**config.mk**
```make
export PLATFORM = ihp-sg13g2
export DESIGN_NAME = rob_commit
export DESIGN_NICKNAME = d
export VERILOG_FILES = /design/src/rtl/rob_commit.sv
export SDC_FILE = /design/constraint.sdc
export NUM_CORES = 2
export LEC_CHECK = 0
export ABC_AREA = 0
export BUFFER_PORTS_ARGS = -buffer_cell sg13g2_buf_2
export CORE_MARGIN = 35
export CORE_UTILIZATION = 41
export CTS_CLUSTER_DIAMETER = 150
export CTS_CLUSTER_SIZE = 8
export DETAILED_ROUTE_END_ITERATION = 16
export RECOVER_POWER = 50
export SLEW_MARGIN = 20
export SYNTH_ARGS = -nofsm -noshare
export SYNTH_HDL_FRONTEND = slang
export SYNTH_SLANG_ARGS = --single-unit
```
**constraint.sdc**
```tcl
create_clock -name clk -period 2 [get_ports clk]
set_input_delay 0.1 -clock clk [delete_from_list [all_inputs] [get_ports clk]]
set_output_delay 0.1 -clock clk [all_outputs]
set_load 0.05 [all_outputs]
```
**src/rtl/rob_commit.sv**
```systemverilog
// Reorder buffer with in-order retire and failed-branch squash walk.
// Define ROB_PERF_CNT_EN to add retire/flush performance counters.
module rob_commit #(
  parameter int ROB_IDX_W = 5,
  parameter int PR_W      = 5
) (
  input  logic                   clk,
  input  logic                   rst,
  input  logic                   alloc_valid,
  output logic                   alloc_ready,
  input  logic [1:0]             alloc_dest_mask,
  input  logic [7:0]             alloc_arch_regs,
  input  logic [2*PR_W-1:0]      alloc_phys_regs,
  input  logic [2*PR_W-1:0]      alloc_old_phys_regs,
  output logic [ROB_IDX_W-1:0]   alloc_rob_entry,
  input  logic [3*ROB_IDX_W-1:0] ROB_entries_in,
  input  logic                   complete_arith_valid,
  input  logic                   complete_mem_valid,
  input  logic                   complete_term_valid,
  output logic                   complete_term_ready,
  input  logic                   complete_term_failed,
  input  logic [15:0]            term_address,
  output logic                   retire_valid,
  output logic [1:0]             retire_dest_mask,
  output logic [7:0]             retire_arch_regs,
  output logic [2*PR_W-1:0]      retire_phys_regs,
  output logic                   free_valid,
  output logic [1:0]             free_mask,
  output logic [2*PR_W-1:0]      free_phys_regs,
  output logic                   flush_valid,
  output logic [15:0]            flush_addr
`ifdef ROB_PERF_CNT_EN
  ,
  output logic [31:0]            perf_retired,
  output logic [15:0]            perf_flushes
`endif
);

  localparam int DEPTH = 1 << ROB_IDX_W;
  localparam int CNT_W = ROB_IDX_W + 1;

  typedef enum logic {
    S_RUN,
    S_DRAIN
  } state_t;

  state_t state_q, state_d;

  logic [ROB_IDX_W-1:0] head_q, head_d;
  logic [ROB_IDX_W-1:0] tail_q, tail_d;
  logic [CNT_W-1:0]     count_q, count_d;

  logic [DEPTH-1:0] valid_q, valid_d;
  logic [DEPTH-1:0] done_q, done_d;
  logic [DEPTH-1:0] failed_q, failed_d;

  logic [1:0]        mask_q [DEPTH];
  logic [1:0]        mask_d [DEPTH];
  logic [7:0]        arch_q [DEPTH];
  logic [7:0]        arch_d [DEPTH];
  logic [2*PR_W-1:0] phys_q [DEPTH];
  logic [2*PR_W-1:0] phys_d [DEPTH];
  logic [2*PR_W-1:0] old_q  [DEPTH];
  logic [2*PR_W-1:0] old_d  [DEPTH];
  logic [15:0]       addr_q [DEPTH];
  logic [15:0]       addr_d [DEPTH];

  logic [ROB_IDX_W-1:0] idx_a, idx_m, idx_t;
  logic run, ret, flush, full, pop;
  logic drain_walk, alloc_fire;
  logic arith_hit, mem_hit, term_hit;

  assign idx_a = ROB_entries_in[3*ROB_IDX_W-1 -: ROB_IDX_W];
  assign idx_m = ROB_entries_in[2*ROB_IDX_W-1 -: ROB_IDX_W];
  assign idx_t = ROB_entries_in[ROB_IDX_W-1:0];

  assign run        = (state_q == S_RUN);
  assign ret        = run & valid_q[head_q] & done_q[head_q];
  assign flush      = ret & failed_q[head_q];
  assign full       = (count_q == CNT_W'(DEPTH));
  assign drain_walk = (state_q == S_DRAIN) & (count_q != '0);
  assign pop        = ret | drain_walk;
  assign alloc_fire = alloc_valid & alloc_ready;
  assign arith_hit  = run & complete_arith_valid & valid_q[idx_a];
  assign mem_hit    = run & complete_mem_valid & valid_q[idx_m];
  assign term_hit   = run & complete_term_valid & valid_q[idx_t];

  // Handshake and retire/free/flush outputs, all decoded from the head entry
  always_comb begin
    alloc_ready         = run & ~full & ~flush;
    alloc_rob_entry     = tail_q;
    complete_term_ready = run;
    retire_valid        = ret;
    retire_dest_mask    = '0;
    retire_arch_regs    = '0;
    retire_phys_regs    = '0;
    free_valid          = pop & (mask_q[head_q] != 2'b00);
    free_mask           = '0;
    free_phys_regs      = '0;
    flush_valid         = flush;
    flush_addr          = '0;
    if (ret) begin
      retire_dest_mask = mask_q[head_q];
      retire_arch_regs = arch_q[head_q];
      retire_phys_regs = phys_q[head_q];
    end
    if (free_valid) begin
      free_mask      = mask_q[head_q];
      free_phys_regs = ret ? old_q[head_q] : phys_q[head_q];
    end
    if (flush) begin
      flush_addr = addr_q[head_q];
    end
  end

  // Control next state: completions, head pop, tail push, count, FSM
  always_comb begin
    state_d  = state_q;
    head_d   = head_q;
    tail_d   = tail_q;
    count_d  = count_q;
    valid_d  = valid_q;
    done_d   = done_q;
    failed_d = failed_q;
    if (arith_hit) done_d[idx_a] = 1'b1;
    if (mem_hit) done_d[idx_m] = 1'b1;
    if (term_hit) begin
      done_d[idx_t]   = 1'b1;
      failed_d[idx_t] = complete_term_failed;
    end
    if (pop) begin
      valid_d[head_q]  = 1'b0;
      done_d[head_q]   = 1'b0;
      failed_d[head_q] = 1'b0;
      head_d           = head_q + ROB_IDX_W'(1);
    end
    if (alloc_fire) begin
      valid_d[tail_q]  = 1'b1;
      done_d[tail_q]   = 1'b0;
      failed_d[tail_q] = 1'b0;
      tail_d           = tail_q + ROB_IDX_W'(1);
    end
    unique case (1'b1)
      alloc_fire & ~pop: count_d = count_q + CNT_W'(1);
      pop & ~alloc_fire: count_d = count_q - CNT_W'(1);
      default: ;
    endcase
    unique case (state_q)
      S_RUN: begin
        if (flush && count_q != CNT_W'(1)) state_d = S_DRAIN;
      end
      S_DRAIN: begin
        if (count_q <= CNT_W'(1)) state_d = S_RUN;
      end
      default: state_d = S_RUN;
    endcase
  end

  // Entry payload next state: dispatch fields and term redirect address
  always_comb begin
    mask_d = mask_q;
    arch_d = arch_q;
    phys_d = phys_q;
    old_d  = old_q;
    addr_d = addr_q;
    if (alloc_fire) begin
      mask_d[tail_q] = alloc_dest_mask;
      arch_d[tail_q] = alloc_arch_regs;
      phys_d[tail_q] = alloc_phys_regs;
      old_d[tail_q]  = alloc_old_phys_regs;
    end
    if (term_hit) begin
      addr_d[idx_t] = term_address;
    end
  end

  // Control registers with synchronous reset
  always_ff @(posedge clk) begin
    if (rst) begin
      state_q  <= S_RUN;
      head_q   <= '0;
      tail_q   <= '0;
      count_q  <= '0;
      valid_q  <= '0;
      done_q   <= '0;
      failed_q <= '0;
    end else begin
      state_q  <= state_d;
      head_q   <= head_d;
      tail_q   <= tail_d;
      count_q  <= count_d;
      valid_q  <= valid_d;
      done_q   <= done_d;
      failed_q <= failed_d;
    end
  end

  // Payload storage is qualified by valid bits and needs no reset
  always_ff @(posedge clk) begin
    mask_q <= mask_d;
    arch_q <= arch_d;
    phys_q <= phys_d;
    old_q  <= old_d;
    addr_q <= addr_d;
  end

`ifdef ROB_PERF_CNT_EN
  logic [31:0] perf_retired_q, perf_retired_d;
  logic [15:0] perf_flushes_q, perf_flushes_d;

  // Free-running event counters that wrap silently
  always_comb begin
    perf_retired_d = perf_retired_q + 32'(ret);
    perf_flushes_d = perf_flushes_q + 16'(flush);
  end

  // Counter registers cleared by reset
  always_ff @(posedge clk) begin
    if (rst) begin
      perf_retired_q <= '0;
      perf_flushes_q <= '0;
    end else begin
      perf_retired_q <= perf_retired_d;
      perf_flushes_q <= perf_flushes_d;
    end
  end

  assign perf_retired = perf_retired_q;
  assign perf_flushes = perf_flushes_q;
`endif

endmodule

```
==> results by group <==
Run status
  • Status: finished with violations
  • Failing checks: fanout limit, setup timing

Routing
  • Via count: 48800
  • WL/cell: approximately 42 um
  • DR WL Metal3: between 100000 and 150000 um
  • Vias per cell: ~6.3
  • Metal4 wire len: ~8000 um
  • Routed wire length: 322000 um
  • DRT antenna net count: 0
  • DRC: 0
  • TritonRoute pass-1 iters: 7
  • DRT Metal2 WL: between 150000 and 200000 um
  • Max layer used: Metal5
  • Initial DRC Count: around 2600

Layout
  • Area grow syn2layout: 25.0%
  • Fraction of final layout cells sized beyond drive strength 1: between 10 and 15%
  • Commonest non-fill, non-tap cell in the layout: tiehi
  • N_diodes: 0
  • FILL cells: ~17000
  • Most frequent cells in the layout: 1585 x tiehi, 1581 x dfrbpq_1, 1567 x mux2_1
  • Layout Nets: between 7000 and 8000
  • Core Util, Final: 51.8%

Die
  • # rows: around 150
  • Die Y: between 600 and 700 um
  • Core ar.: about 340000 um^2
  • Die X: ~650 um
  • Die area: around 430000 um^2
  • TAP cells: 0
  • Initial core utilization: roughly two fifths
  • # IOs: 126

Global route
  • Total GRT Usage: 9.45%
  • Initial antenna violation count: 5
  • Largest net degree at the start of global routing: 17
  • Global-route wire length before repair: between 400000 and 500000 um
  • Vias in the first global route: approximately 52000
  • GRT overflow: 0

Worst setup path
  • Most used cell, CP: buf_8
  • Worst setup SP type: register
  • Slowest stage delay, CP: 0.21 ns
  • Kind of critical path: register to output pin
  • CP max-delay cell: dfrbpq_2
  • Required time of the critical path: 1.90 ns
  • Worst-path maximum fanout: 8
  • Crit path arrival time: roughly 2.5 ns
  • Critical path endpoint category: output pin
  • CP Cell Sequence: buf_8, buf_8, buf_1, mux2_1, nand3_1, nand4_1, or4_1, buf_2, nand3_1, buf_8, a21o_2, buf_2, a221oi_1, buf_4

CTS
  • Clock root cell: buf_16
  • Worst-skew pair later-pin latency: ~0.45 ns
  • TritonCTS clock tree: done
  • Clk sinks: 1585
  • H-tree levels: 5
  • Worst-path clk slew: approximately 0.030 ns
  • Clock tree buffer depth: 4
  • Total CTS buffers: between 200 and 250

Synth
  • Synthesis Warnings: 1
  • Syn avg cell area: between 20 and 30 um^2
  • Syn Std Cell Area: 140000 um^2
  • Cell variety after synth: 36
  • Top_reg_cell synth: dfrbpq_1
  • Sequential share of the synthesized area: 55.5%
  • Synth Instances: around 5300
  • Synthesis-stage register bit count: around 1600

Timing
  • RSZ-0062 raised after global routing: true
  • Fin. Hold Viols: 0
  • Clk_skew: 0.0190 ns
  • Max-fanout violation count: 1
  • Max_slew headroom: between 60% and 70%
  • Fin crit share: 131%
  • Final setup viols: 1170
  • Worst slew pin tran: approximately 0.91 ns
  • Hold slack: 0.133 ns
  • Final Slew Violations: 0
  • Setup WS post-layout: -0.613 ns
  • Final min period: ~2.6 ns
  • Fmax: 0.383 GHz

Job
  • MaxCap Viol Count: 0

Placement
  • Final Wtd Congestion: 0.518
  • Hpwl dp: roughly 240000 um
  • Buffers added on ports: around 130

Pwr
  • Worst VDD drop: 0.0102 V
  • Leakage: between 10000 and 15000 nW
  • PwrDens: around 430 nW/um^2

Worst hold path
  • Worst Hold Class: primary input to register
## power breakdown
| group | internal (mW) | total, mW | switching (mW) |
|---|---|---|---|
| sequential | 44.1 | 44.4 | 0.324 |
| clock | 18.6 | 28.4 | 9.79 |
| combinational | 1.09 | 2.37 | 1.27 |
| total | 63.8 | 75.2 | 11.4 |
## flip-flops by register name, summed over array words and instances, names as in the netlist
| signal | cells |
|---|---|
| state_q | 1 |
| failed_q | 32 |
| head_q | 5 |
| phys_q | 320 |
| arch_q | 256 |
| count_q | 6 |
| valid_q | 32 |
| alloc_rob_entry | 5 |
| old_q | 320 |
| mask_q | 64 |
| done_q | 32 |
| addr_q | 512 |
## through the flow
| step | instance area, um^2 | std cells | setup slack, ns | power [mW] | TNS (ns) |
|---|---|---|---|---|---|
| after CTS | 173000 | 7676 | -0.629 | 75.2 | -235.65 |
| after global placement | 157000 | 7306 | -0.562 | 46.9 | -262.69 |
| after floorplan | 151000 | 6852 | 0.0195 | 46.2 | 0 |
| final | 175000 | 7710 | -0.613 | 75.2 | -387.97 |
| after detailed placement | 157000 | 7306 | -0.555 | 47.0 | -232.25 |
| after global routing | 175000 | 7710 | -0.855 | 76.7 | -502.80 |
## cells by family (layout without fill, tap and decap cells)
family / Yosys count / count (layout) / synth area share (%)
AO/OA/AOI/OAI: 335 / 335 / 2.47
buffers and inverters: 753 / 1611 / 6.60
flip-flops: 1585 / 1585 / 55.5
multiplexers: 1959 / 1959 / 31.0
other: 1 / 1585 / 0.00519
AND/OR/NAND/NOR: 635 / 635 / 4.38
## critical path: cells and delay by family, from the launching register on
kind                   cells  cell delay (ns)
DFF                        1             0.21
muxes                      1             0.15
buffers and inverters      7             0.83
AOI/OAI and AO/OA          2             0.35
and+or+nand+nor            4             0.52
## what timing repair did
item	4_1_cts	5_1_grt
setup endpoints to repair	1153	1351
setup buffers	67	62
cloned	0	0
hold buffers	49	0
gates resized for setup	395	136
endpoints found under the hold margin	781	0
pin swaps	27	27
## layout make-up
type	count	area (um^2)	area share [%]
clock inverters	1	5.44	0.00312
clock buffers	256	11600	6.65
inverters	50	319	0.183
tie cells	1585	11500	6.58
multi-input cells	2929	53200	30.5
flip-flops and latches	1585	77700	44.4
repair buffers	1304	20400	11.7
## layer usage
metal,GRT usage [%],vias up
Metal2,22.2,23300
Metal4,0.320,39
Metal3,15.8,971
Metal1,-,24400
Metal5,0.0134,-
## worst paths after layout
check                           start                end  slack [ns]  depth (start not counted)
setup / recovery            head_q[1]  free_phys_regs[3]       -0.61                         14
setup reg to reg            head_q[1]         mask_q[55]       -0.51                         21
hold reg to reg           phys_q[264]        phys_q[264]        0.31                          1
hold / removal    complete_term_valid         done_q[18]        0.13                          6
## synthesized netlist by cell type (2+ instances only)
cell / number / area, um^2
mux4_1: 392 / 14900
buf_16: 27 / 1220
buf_1: 399 / 2900
nand2b_1: 18 / 163
dfrbpq_1: 1585 / 77600
nor2_1: 65 / 472
nor3_1: 42 / 381
nand3b_1: 10 / 127
and4_1: 22 / 319
buf_2: 74 / 671
inv_1: 48 / 261
and3_1: 18 / 229
o21ai_1: 62 / 562
nand4_1: 74 / 806
nor2b_1: 46 / 417
nand3_1: 90 / 816
a22oi_1: 185 / 2010
a21o_1: 2 / 25.4
nor4_1: 71 / 773
buf_8: 131 / 3090
mux2_1: 1567 / 28400
buf_4: 72 / 1050
nor4_2: 8 / 174
nand2_1: 83 / 602
nor2b_2: 2 / 25.4
and2_1: 69 / 626
or4_1: 4 / 58.1
nor2_2: 2 / 21.8
or2_1: 9 / 81.6
a21oi_1: 72 / 653
a221oi_1: 14 / 203
(Power assumes the default switching activity.)
